## src/rtl/if_fetch_unit_if.sv

```systemverilog
// Instruction-memory read bus between the IF fetch engine and IM.
// One request per cycle on req/addr; data returns later on rvalid/rdata.
interface if_fetch_unit_if;
  logic        req;
  logic [31:0] addr;
  logic        rvalid;
  logic [31:0] rdata;

  modport master (
    output req,
    output addr,
    input  rvalid,
    input  rdata
  );

  modport slave (
    input  req,
    input  addr,
    output rvalid,
    output rdata
  );
endinterface

```

## src/rtl/if_fetch_unit.sv

```systemverilog
// IF-stage fetch engine: one IM read in flight, 1-entry skid buffer,
// MIPS delay-slot redirect handling into the IF/ID register.
module if_fetch_unit #(
  parameter logic [31:0] RESET_PC = 32'h0000_3000
) (
  input  logic                    clk,
  input  logic                    reset,
  input  logic                    stall,
  input  logic                    redirect_valid,
  input  logic [31:0]             redirect_pc,
  if_fetch_unit_if.master         imem,
  output logic                    if_valid,
  output logic [31:0]             if_pc,
  output logic [31:0]             if_instr
);

  logic [31:0] pc_next;
  logic        outst;
  logic        skid_v;
  logic [31:0] skid_pc;
  logic [31:0] skid_instr;
  logic [31:0] issue_pc;

  logic        accept;
  logic        ifid_free;
  logic        issue;
  logic [31:0] redir_addr;
  logic [31:0] fetch_addr;

  always_comb begin
    accept     = imem.rvalid && outst;
    ifid_free  = !if_valid || !stall;
    redir_addr = {redirect_pc[31:2], 2'b00};
    fetch_addr = redirect_valid ? redir_addr : pc_next;
    // Never let a second word beyond IF/ID exist: that keeps PC+8
    // from being fetched after a branch.
    issue      = (!outst || accept) && !skid_v
                 && !(accept && !ifid_free) && reset;
    imem.req   = issue;
    imem.addr  = issue ? fetch_addr : 32'h0;
  end

  always_ff @(posedge clk) begin
    if (!reset) begin
      pc_next    <= RESET_PC;
      outst      <= 1'b0;
      skid_v     <= 1'b0;
      skid_pc    <= 32'h0;
      skid_instr <= 32'h0;
      issue_pc   <= 32'h0;
      if_valid   <= 1'b0;
      if_pc      <= 32'h0;
      if_instr   <= 32'h0;
    end else begin
      if (issue) begin
        issue_pc <= fetch_addr;
        outst    <= 1'b1;
        pc_next  <= fetch_addr + 32'd4;
      end else begin
        if (redirect_valid)
          pc_next <= redir_addr;
        if (accept)
          outst <= 1'b0;
      end

      if (if_valid && stall) begin
        if (accept) begin
          skid_v     <= 1'b1;
          skid_pc    <= issue_pc;
          skid_instr <= imem.rdata;
        end
      end else if (skid_v) begin
        if_valid <= 1'b1;
        if_pc    <= skid_pc;
        if_instr <= skid_instr;
        skid_v   <= 1'b0;
      end else if (accept) begin
        if_valid <= 1'b1;
        if_pc    <= issue_pc;
        if_instr <= imem.rdata;
      end else begin
        if_valid <= 1'b0;
      end
    end
  end

endmodule

```

## src/flat_wrapper.sv

```systemverilog
// flat-port wrapper written by rule: the top's interface ports become plain ports
module if_fetch_unit_flat 
#(
  parameter logic [31:0] RESET_PC = 32'h0000_3000
)
  (clk, reset, stall, redirect_valid, redirect_pc, if_valid, if_pc, if_instr, imem_req, imem_addr, imem_rvalid, imem_rdata);
  if_fetch_unit_if imem_i ();
  input  logic clk;
  input  logic reset;
  input  logic stall;
  input  logic redirect_valid;
  input  logic [31:0] redirect_pc;
  output logic if_valid;
  output logic [31:0] if_pc;
  output logic [31:0] if_instr;
  output wire logic [$bits(imem_i.req)-1:0] imem_req;
  output wire logic [$bits(imem_i.addr)-1:0] imem_addr;
  input wire logic [$bits(imem_i.rvalid)-1:0] imem_rvalid;
  input wire logic [$bits(imem_i.rdata)-1:0] imem_rdata;
  assign imem_req = imem_i.req;
  assign imem_addr = imem_i.addr;
  assign imem_i.rvalid = imem_rvalid;
  assign imem_i.rdata = imem_rdata;
  if_fetch_unit #(.RESET_PC(RESET_PC)) u_core (.clk(clk), .reset(reset), .stall(stall), .redirect_valid(redirect_valid), .redirect_pc(redirect_pc), .imem(imem_i), .if_valid(if_valid), .if_pc(if_pc), .if_instr(if_instr));
endmodule
```

## config.mk

```make
export PLATFORM = ihp-sg13g2
export DESIGN_NAME = if_fetch_unit_flat
export DESIGN_NICKNAME = d
export VERILOG_FILES = /design/src/rtl/if_fetch_unit_if.sv /design/src/rtl/if_fetch_unit.sv /design/src/flat_wrapper.sv
export SDC_FILE = /design/constraint.sdc
export NUM_CORES = 1
export LEC_CHECK = 0
export BUFFER_PORTS_ARGS = -buffer_cell sg13g2_buf_2
export CORE_ASPECT_RATIO = 1.2
export CORE_MARGIN = 18
export CORE_UTILIZATION = 60
export CTS_CLUSTER_SIZE = 4
export DETAILED_ROUTE_END_ITERATION = 7
export HOLD_SLACK_MARGIN = 0.08
export PLACE_DENSITY = 0.84
export SYNTH_ARGS = -nofsm -noshare
export SYNTH_HDL_FRONTEND = slang
export SYNTH_SLANG_ARGS = --single-unit
```

## constraint.sdc

```tcl
create_clock -name clk -period 1.9 [get_ports clk]
set_input_delay 0.19 -clock clk [delete_from_list [all_inputs] [get_ports clk]]
set_output_delay 0.19 -clock clk [all_outputs]
set_load 0.01 [all_outputs]
```

==> results of run 1 <==
[cells by family (layout without fill, tap and decap cells)]
family                    count (synthesis)  count (layout)  synth area share
AOI/OAI and AO/OA                       189             189            0.0980
xor gates and xnor gates                 17              17            0.0140
buffers and inverters                    84             357            0.0448
DFF                                     195             195             0.544
muxes                                    79              79            0.0817
other                                     1             195          0.000413
and+or+nand+nor                         448             448             0.217
[sequential cells by signal, summed over array words and instances, names as in the netlist]
| register | count |
|---|---|
| u_core.skid_v | 1 |
| u_core.if_pc | 32 |
| u_core.pc_next | 32 |
| u_core.outst | 1 |
| u_core.skid_pc | 32 |
| u_core.issue_pc | 32 |
| u_core.if_instr | 32 |
| u_core.if_valid | 1 |
| u_core.skid_instr | 32 |
[how the worst min path moves through the flow]
stage / start / end / slack (ns) / cells after the start
after floorplan: u_core.pc_next[0]$_SDFF_PN0_ / u_core.pc_next[0]$_SDFF_PN0_ / 0.25 / 1
after global placement: u_core.pc_next[0]$_SDFF_PN0_ / u_core.pc_next[0]$_SDFF_PN0_ / 0.26 / 1
after detailed placement: u_core.pc_next[1]$_SDFF_PN0_ / u_core.pc_next[1]$_SDFF_PN0_ / 0.27 / 1
after CTS: imem_rdata[7] / u_core.skid_instr[7]$_SDFFE_PN0P_ / 0.08 / 3
after global routing: imem_rdata[30] / u_core.skid_instr[30]$_SDFFE_PN0P_ / 0.08 / 3
final: imem_rdata[19] / u_core.skid_instr[19]$_SDFFE_PN0P_ / 0.11 / 3
[placed cells by master (no fill, tap or decap), types with 5 or more instances in the layout]
cell,count
dfrbpq_1,195
tiehi,195
buf_2,172
nor2_1,128
a21oi_1,114
buf_1,102
and2_1,94
nand2_1,80
nor2b_1,79
mux2_1,78
o21ai_1,72
buf_8,35
dlygate4sd3_1,23
buf_16,16
nand3_1,14
nand4_1,9
xor2_1,9
nor3_1,9
nor4_1,8
xnor2_1,8
nand2b_1,7
inv_1,6
nand3b_1,5
and3_1,5
[per-stage QoR]
step	instances	hold slack [ns]	power (W)
2_1_floorplan	1207	0.253	0.00637
3_3_place_gp	1404	0.262	0.00665
3_5_place_dp	1404	0.271	0.00668
4_1_cts	1477	0.0811	0.0104
5_1_grt	1480	0.0823	0.0107
6_report	1480	0.107	0.0104
[routing by layer]
| layer | global-route usage | wire length, um |
|---|---|---|
| Metal2 | 0.267 | 18500 |
| Metal3 | 0.166 | 14900 |
| Metal4 | 0.00111 | 1120 |
| Metal5 | 0 | 16 |
[worst max-delay path, delay by kind of cell]
family	cells	cell delay (ns)
buf+inv	6	1.00
simple gates	3	0.42
[power by group]
part	internal (W)	switching, W
sequential	0.00580	0.0000758
clock	0.00250	0.00124
combinational	0.000352	0.000450
total	0.00866	0.00176
[what timing repair did]
action / in CTS / in global routing
setup endpoints to repair: 0 / 11
setup buffers: 0 / 1
hold buffers: 21 / 2
hold endpoints to repair: 21 / 2
resized for setup: 0 / 1
[area by class of cell]
cell class,instances,share of cell area
Clock inverter,3,0.000726
Tie cell,195,0.0629
Multi-Input combinational cell,733,0.321
Sequential cell,195,0.425
Inverter,4,0.00105
Timing Repair Buffer,301,0.122
Clock buffer,49,0.0669
==> impl_results.md, run 1 <==
* Slew headroom at 0.887
* Post-synth top area cell: dfrbpq_1
* HPWL Detailed at 25900 um
* Most frequent cell after synthesis: dfrbpq_1
* Synthesized area at 17600 um^2
* Delay of the slowest critical-path stage at 0.35 ns
* End of the critical path: imem_addr[18]
* Fin util at 0.781
* Worst slew pin tran at 0.282 ns
* Achievable Freq at 560 MHz
* Post-synth top cells: dfrbpq_1, nor2_1, a21oi_1, and2_1, nand2_1
* H-tree Lvls at 5
* Total Nets Final at 1548
* Initial antenna violation count at 0
* Slew Limit Fails at 0
* RR Startpoint: u_core.pc_next[8]$_SDFF_PN0_
* Worst-skew pair later-pin latency at 0.37 ns
* Largest net degree at the start of global routing at 17
* Tapcells at 0
* Worst EP arrival at 1.60 ns
* Register area share after synthesis at 0.544
* RSZ-0062 raised after global routing: false
* Drt total wl at 34500 um
* Crit end category: output pin
* Final clock skew at 0.00654 ns
* Area of the multi-input gates at 7220 um^2
* Area Overhead vs Synth at 28.0%
* Register area at 9550 um^2
* Total global routing track utilization at 0.106
* Max-fanout violation count at 1
* Vias in the first global route at 7985
* Tmin final at 1.79 ns
* Total CTS buffers at 49
* Routed len/inst at 23.3 um
* Synth Area per Inst at 17.3 um^2
* Core area at 28800 um^2
* Ranking of synthesized cells by area: dfrbpq_1, mux2_1, a21oi_1
* Max capacitance violation total at 0
* Clk sinks at 195
* Total Die Area at 43000 um^2
* Status: finished with violations
* Worst Path Required at 1.71 ns
* TNS Setup at 0 ns
* Gpl congestion at 0.552
* Die X at 192 um
* Worst R2R Path Depth at 7
* Initial Utilization at 0.610
* PwrDens at 463 nW/um^2
* R2R Path End: u_core.pc_next[25]$_SDFF_PN0_
* Root Buffer: buf_8
* Synthesis-stage register bit count at 195
* Final worst slack at 0.113 ns
* Port Buffers at 164
* # setup viols final at 0
* Setup Crit Path Kind: input pin to output pin
* Synth Flop Type: dfrbpq_1
* Worst IR Drop VDD at 7230 uV
* R2r setup slk at 0.41 ns
* Critical path launch point: reset
* Worst Path Max Fanout at 7
* Place WS at 0.147 ns
* Worst-path cell chain: dlygate4sd3_1 > buf_2 > nor2b_1 > nand3_1 > buf_4 > buf_1 > buf_1 > nor2_1 > buf_2
* CTS tree: done
* Hold violation total from the final report at 0
* Synth top area share at 0.544
* Share of layout cells above drive strength 1 at 0.159
* Placed Area at 20600 um^2
* Failing checks: fanout limit
* Post-Synthesis Cells at 1013
* Ys Warns at 1
* First-pass GRT wire length at 53500 um
* Hold Crit Class: input pin to flop
* Final ANT Viol Nets at 0
* Diodes inserted at 0
* Worst path slowest cell: dlygate4sd3_1
* Leak at 561 nW
* Fill count at 1130
* Fin crit share at 0.941
* Final instance area at 22500 um^2
* Buffer depth of the longest clock path at 3
* Distinct cells, synth at 33
* Worst Setup Start Kind: input pin
* CTS clk-pin slew, worst paths at 0.03 ns
* Total number of vias at 7994
* Drt first-iter violations at 457
* DR vias/cell at 5.40
* Die Y at 223 um
* DRC viols at 0
* DRT Pass-1 Iters at 5
* Grt total ovfl at 0
* FP Rows at 49
* Io pins at 167
Note: power is estimated with default switching activity, not from simulation.
==> run 2, diff against run 1 <==
--- a/config.mk
+++ b/config.mk
@@ -5,14 +5,15 @@
 export SDC_FILE = /design/constraint.sdc
 export NUM_CORES = 1
 export LEC_CHECK = 0
-export BUFFER_PORTS_ARGS = -buffer_cell sg13g2_buf_2
+export ABC_AREA = 1
+export BUFFER_PORTS_ARGS = -buffer_cell sg13g2_buf_4
 export CORE_ASPECT_RATIO = 1.2
 export CORE_MARGIN = 18
 export CORE_UTILIZATION = 60
 export CTS_CLUSTER_SIZE = 4
 export DETAILED_ROUTE_END_ITERATION = 7
 export HOLD_SLACK_MARGIN = 0.08
-export PLACE_DENSITY = 0.84
+export PLACE_DENSITY = 0.85
 export SYNTH_ARGS = -nofsm -noshare
 export SYNTH_HDL_FRONTEND = slang
 export SYNTH_SLANG_ARGS = --single-unit
==> run 2 against run 1 <==
Effect of this change:
- the flow still finishes with violations (fanout limit)
- non-clock buffer count grew 21
- largest power group unchanged
- fmax grew 1.6%
- area after synthesis shrank 4.0%
- synthesized cell count grew 7.0%
- first-iteration DRC count grew 11%
==> impl_results.md, run 2 <==
* R2r setup slk at 0.31 ns
* Clock share of power at 0.355
* Worst slew pin tran at 0.282 ns
* DRT Pass-1 Iters at 4
* Total global routing track utilization at 0.119
* Worst IR Drop VDD at 7480 uV
* Internal at 0.00874 W
* Hold depth at 4
* Commonest cells after routing, fill and taps aside: a21oi_1, dfrbpq_1, tiehi
* Buffer depth of the longest clock path at 3
* Setup Crit Path Kind: input pin to output pin
* Worst Path Max Fanout at 8
* Area Overhead vs Synth at 36.3%
* Share of layout cells above drive strength 1 at 0.151
* Synthesized area at 16900 um^2
* H-tree Lvls at 5
* Total number of vias at 8689
* Drt first-iter violations at 506
* Post-Synthesis Cells at 1084
* Port Buffers at 164
* Slew Limit Fails at 0
* Tmin final at 1.76 ns
* Synth Flop Type: dfrbpq_1
* Synth Area per Inst at 15.6 um^2
* Clk sinks at 195
* RSZ-0062 raised after global routing: false
* Gpl congestion at 0.544
* Total CTS buffers at 49
* Max-fanout violation count at 1
* Post-synth top cells: a21oi_1, dfrbpq_1, o21ai_1, nor2_1, inv_1
* Switch share at 0.174
* Routed len/inst at 23.3 um
* # setup viols final at 0
* TNS Setup at 0 ns
* Distinct cells, synth at 27
* Total Nets Final at 1642
* Tapcells at 0
* Leak at 481 nW
* Initial antenna violation count at 0
* HPWL Detailed at 25800 um
* Sequential share of power at 0.559
* Worst EP arrival at 1.57 ns
* Final ANT Viol Nets at 0
* Comb pwr share at 0.086
* Max capacitance violation total at 0
* Critical path launch point: stall
* Grt total ovfl at 0
* Crit end category: output pin
* PwrDens at 460 nW/um^2
* RR Startpoint: u_core.skid_v$_SDFFE_PN0P_
* Diodes inserted at 0
* Core area at 27700 um^2
* Hold violation total from the final report at 0
* Die X at 189 um
* Drt total wl at 36600 um
* Post-synth top area cell: dfrbpq_1
* Total Die Area at 41500 um^2
* Achievable Freq at 568 MHz
* Die Y at 220 um
* Ranking of synthesized cells by area: dfrbpq_1, a21oi_1, o21ai_1
* Slew headroom at 0.887
* Final clock skew at 0.00787 ns
* Status: finished with violations
* Most common cell after layout, fill and taps aside: a21oi_1
* Io pins at 167
* Hold path start: redirect_pc[19]
* DRC viols at 0
* Register area share after synthesis at 0.566
* R2R Path End: u_core.pc_next[31]$_SDFF_PN0_
* First-pass GRT wire length at 57800 um
* Fin crit share at 0.926
* Root Buffer: buf_8
* Hold Crit Class: input pin to flop
* CTS clk-pin slew, worst paths at 0.03 ns
* Most frequent cell after synthesis: a21oi_1
* Worst Path Required at 1.71 ns
* Hold endpoint: u_core.pc_next[19]$_SDFF_PN0_
* Fin util at 0.830
* CTS tree: done
* Initial Utilization at 0.609
* Worst-skew pair later-pin latency at 0.37 ns
* Worst Setup Start Kind: input pin
* Ys Warns at 1
* Synth top area share at 0.566
* Sw Pwr at 0.00184 W
* Synthesis-stage register bit count at 195
* Vias in the first global route at 8828
* FP Rows at 48
* DR vias/cell at 5.52
* Largest net degree at the start of global routing at 17
* Failing checks: fanout limit
* Worst R2R Path Depth at 12
[run 2: metal layers]
layer | GRT usage | up-vias | routed length, um
Metal5 | 0 | - | 7
Metal4 | 0.00835 | 4 | 1880
Metal3 | 0.173 | 280 | 15400
Metal2 | 0.312 | 3891 | 19400
Metal1 | - | 4514 | -
[run 2: final cells by class]
| type | count | area (um^2) |
|---|---|---|
| clock buffers | 49 | 1500 |
| fillers | 1008 | 4710 |
| inverters | 118 | 659 |
| repair buffers | 322 | 3880 |
| tie cells | 195 | 1420 |
| clock inverters | 3 | 16.3 |
| flip-flops and latches | 195 | 9550 |
| multi-input cells | 692 | 5950 |
[run 2: logic make-up (layout without fill, tap and decap cells)]
group,Yosys count,in the layout,share of synthesized area
and+or+nand+nor,298,298,0.140
buffers and inverters,196,492,0.0803
AOI/OAI and AO/OA,393,393,0.212
xor gates and xnor gates,1,1,0.000861
other,1,195,0.000430
DFF,195,195,0.566
[run 2: worst max path at each step]
stage,endpoint,slack (ns),cells after the start
after floorplan,u_core.pc_next[30]$_SDFF_PN0_,0.52,14
after global placement,u_core.pc_next[29]$_SDFF_PN0_,0.20,15
after detailed placement,u_core.pc_next[29]$_SDFF_PN0_,0.12,15
after CTS,imem_addr[18],0.04,12
after global routing,imem_addr[26],0.009,9
final,imem_addr[26],0.14,11
[run 2: worst max-delay path, cell delays in order]
cell and delay (ns):
dlygate4sd3_1 0.37, buf_4 0.08, nand2_1 0.07, inv_1 0.06
nand2_1 0.05, nand2_2 0.13, buf_2 0.15, buf_2 0.12
buf_2 0.12, nor2_1 0.11, buf_4 0.13
[run 2: metrics by stage]
step / power [W] / instance area (um^2) / hold WS, ns / setup slack [ns] / cells
2_1_floorplan: 0.00637 / 18300 / 0.252 / 0.521 / 1278
3_3_place_gp: 0.00675 / 20800 / 0.260 / 0.204 / 1485
3_5_place_dp: 0.00678 / 20800 / 0.267 / 0.122 / 1485
4_1_cts: 0.0106 / 23000 / 0.0990 / 0.0422 / 1574
5_1_grt: 0.0109 / 23000 / 0.112 / 0.00879 / 1574
6_report: 0.0106 / 23000 / 0.119 / 0.141 / 1574
[run 2: what timing repair did]
item / in CTS / in global routing
setup buffers: 0 / 0
endpoints found under the setup margin: 1 / 4
hold endpoints to repair: 54 / 0
pin swaps: 0 / 0
gates resized for setup: 1 / 3
hold buffers: 37 / 0
[run 2: power groups by stage]
| stage | clock (W) | combinational (W) | sequential [W] |
|---|---|---|---|
| after floorplan | 0 | 0.000421 | 0.00595 |
| after global placement | 0 | 0.000803 | 0.00595 |
| after detailed placement | 0 | 0.000827 | 0.00595 |
| after CTS | 0.00376 | 0.000883 | 0.00591 |
| after global routing | 0.00395 | 0.00100 | 0.00592 |
| final | 0.00376 | 0.000910 | 0.00591 |
==> run 3, diff against run 2 <==
--- a/config.mk
+++ b/config.mk
@@ -5,7 +5,6 @@
 export SDC_FILE = /design/constraint.sdc
 export NUM_CORES = 1
 export LEC_CHECK = 0
-export ABC_AREA = 1
 export BUFFER_PORTS_ARGS = -buffer_cell sg13g2_buf_4
 export CORE_ASPECT_RATIO = 1.2
 export CORE_MARGIN = 18
@@ -13,7 +12,7 @@
 export CTS_CLUSTER_SIZE = 4
 export DETAILED_ROUTE_END_ITERATION = 7
 export HOLD_SLACK_MARGIN = 0.08
-export PLACE_DENSITY = 0.85
+export PLACE_DENSITY = 0.84
 export SYNTH_ARGS = -nofsm -noshare
 export SYNTH_HDL_FRONTEND = slang
 export SYNTH_SLANG_ARGS = --single-unit
==> run 3 against run 2 <==
Effect of this change:
- the flow still finishes with violations (fanout limit)
- register-to-register slack improved by 0.05 ns
- worst setup slack worse by 0.00051 ns
- sequential cell count unchanged
- non-clock buffer count decreased by 7
- die area is 3.5% higher
- final area rose by 2.2%
- critical path depth fell by 5
- clock skew hardly changed
- combinational power is essentially flat
- routed wire length down 6.1%
- sequential power hardly changed
- via count decreased by 7.8%
- largest power group unchanged
==> impl_results.md, run 3 (synthesis results as in run 1) <==
* Delay of the slowest critical-path stage at 0.25 ns
* Worst path slowest cell: dfrbpq_1
* Die X at 192 um
* Worst Path Max Fanout at 8
* Max-fanout violation count at 1
* Root Buffer: buf_8
* Total CTS buffers at 49
* Worst slew pin tran at 0.352 ns
* TNS Setup at 0 ns
* Worst-skew pair later-pin latency at 0.37 ns
* Drt total wl at 34400 um
* WL Metal2 at 18600 um
* PwrDens at 448 nW/um^2
* Worst Path Required at 1.71 ns
* Drt first-iter violations at 425
* Total Nets Final at 1562
* RSZ-0062 raised after global routing: false
* DRT Pass-1 Iters at 5
* # setup viols final at 0
* Crit path max-delay family: simple AND/OR/NAND/NOR gates
* Switch share at 0.168
* DRC viols at 0
* Initial antenna violation count at 0
* Fin crit share at 0.926
* Die Y at 223 um
* Placed Cells at 1411
* Initial Utilization at 0.610
* Io pins at 167
* Share of layout cells above drive strength 1 at 0.155
* Commonest cells after routing, fill and taps aside: dfrbpq_1, tiehi, buf_4
* Diodes inserted at 0
* Worst EP arrival at 1.57 ns
* H-tree Lvls at 5
* First-pass GRT wire length at 54000 um
* Port Buffers at 164
* Max capacitance violation total at 0
* HPWL Detailed at 25900 um
* Status: finished with violations
* FP Rows at 49
* WL Metal4 at 904 um
* Clk sinks at 195
* Total number of vias at 8015
* Total Die Area at 43000 um^2
* CTS clk-pin slew, worst paths at 0.03 ns
* CTS tree: done
* Fill count at 1081
* Vias in the first global route at 8120
* Crit end category: output pin
* Largest net degree at the start of global routing at 17
* Hold violation total from the final report at 0
* Internal at 0.00876 W
* Tmin final at 1.76 ns
* Worst Setup Start Kind: flop
* Worst IR Drop VDD at 5110 uV
* Buffer depth of the longest clock path at 3
* Core area at 28800 um^2
* Comb pwr share at 0.086
* Achievable Freq at 568 MHz
* Clock share of power at 0.354
* Sequential share of power at 0.559
* Slew Limit Fails at 0
* Hold Crit Class: input pin to flop
* Leak at 522 nW
* Final ANT Viol Nets at 0
* DR vias/cell at 5.36
* Top Layer Used: Metal4
* CP dominant cell by count: buf_1
* Worst-path cell chain: nor2b_1 > nand3_1 > buf_1 > buf_1 > nor2_1 > buf_4
* Routed Metal3 length at 14900 um
* Slew headroom at 0.860
* Grt total ovfl at 0
* Total global routing track utilization at 0.107
* Setup Crit Path Kind: flop to output pin
* Failing checks: fanout limit
* Sw Pwr at 0.00176 W
* Area Overhead vs Synth at 33.7%
* Gpl congestion at 0.547
* Routed len/inst at 23.0 um
* Layout Cells excl Fill at 1494
* Final clock skew at 0.00770 ns
* CP Buf/Inv Count at 3
* Tapcells at 0
-- run 3: cell count changes in the layout (fill, tap and decap cells not counted), moves of 16 or more --
cell      previous run  this run
mux2_1               0        78
nand2_1             64        80
nor2_1             148       127
and2_1               2        94
o21ai_1            150        72
nand2b_1            26         7
a21oi_1            241       114
nor2b_1             13        79
inv_1              118         7
-- run 3: layout make-up --
| cell class | instances | area (um^2) | share of cell area |
|---|---|---|---|
| clock inverters | 3 | 16.3 | 0.000695 |
| flip-flops and latches | 195 | 9550 | 0.407 |
| repair buffers | 315 | 3760 | 0.160 |
| multi-input cells | 733 | 7230 | 0.308 |
| tie cells | 195 | 1420 | 0.0602 |
| clock buffers | 49 | 1500 | 0.0640 |
| inverters | 4 | 21.8 | 0.000926 |
-- run 3: through the flow --
step	setup slack [ns]	hold WS (ns)	total power [W]	instance area, um^2	util
6_report	0.140	0.103	0.0105	23500	0.816
5_1_grt	0.00702	0.0861	0.0108	23500	0.816
4_1_cts	0.0198	0.0865	0.0105	23500	0.815
3_5_place_dp	0.188	0.270	0.00678	21500	0.746
3_3_place_gp	0.221	0.266	0.00675	21500	0.746
2_1_floorplan	0.531	0.253	0.00637	19000	-
-- run 3: worst paths after layout --
path / start / end / slack (ns) / cells past startpoint
hold / removal: imem_rdata[17] / u_core.skid_instr[17]$_SDFFE_PN0P_ / 0.10 / 3
setup / recovery: u_core.skid_v$_SDFFE_PN0P_ / imem_addr[22] / 0.14 / 6
setup reg to reg: u_core.skid_v$_SDFFE_PN0P_ / u_core.pc_next[27]$_SDFF_PN0_ / 0.36 / 8
hold reg to reg: u_core.pc_next[0]$_SDFF_PN0_ / u_core.pc_next[0]$_SDFF_PN0_ / 0.27 / 1
-- run 3: routing by layer --
metal | vias up | global-route usage
Metal1 | 4314 | -
Metal2 | 3530 | 0.269
Metal3 | 171 | 0.168
Metal4 | 0 | 0.000403
Metal5 | - | 0
-- run 3: worst register-to-register path: cells and delay by family (launching register included) --
kind,cells,stage delay (ns)
and+or+nand+nor,5,0.71
DFF,1,0.25
buffers and inverters,2,0.32
xor gates and xnor gates,1,0.14
-- run 3: timing repair --
item	CTS	global route
gates resized for setup	0	2
hold buffers	28	0
endpoints found under the hold margin	28	0
setup endpoints to repair	0	9
setup buffers	0	3
-- run 3: power groups by stage --
stage	logic, W	clock network [W]	registers (W)
finish	0.000910	0.00373	0.00588
global route	0.00100	0.00393	0.00590
CTS	0.000893	0.00376	0.00588
detailed placement	0.000847	0	0.00593
global placement	0.000826	0	0.00593
floorplan	0.000450	0	0.00592
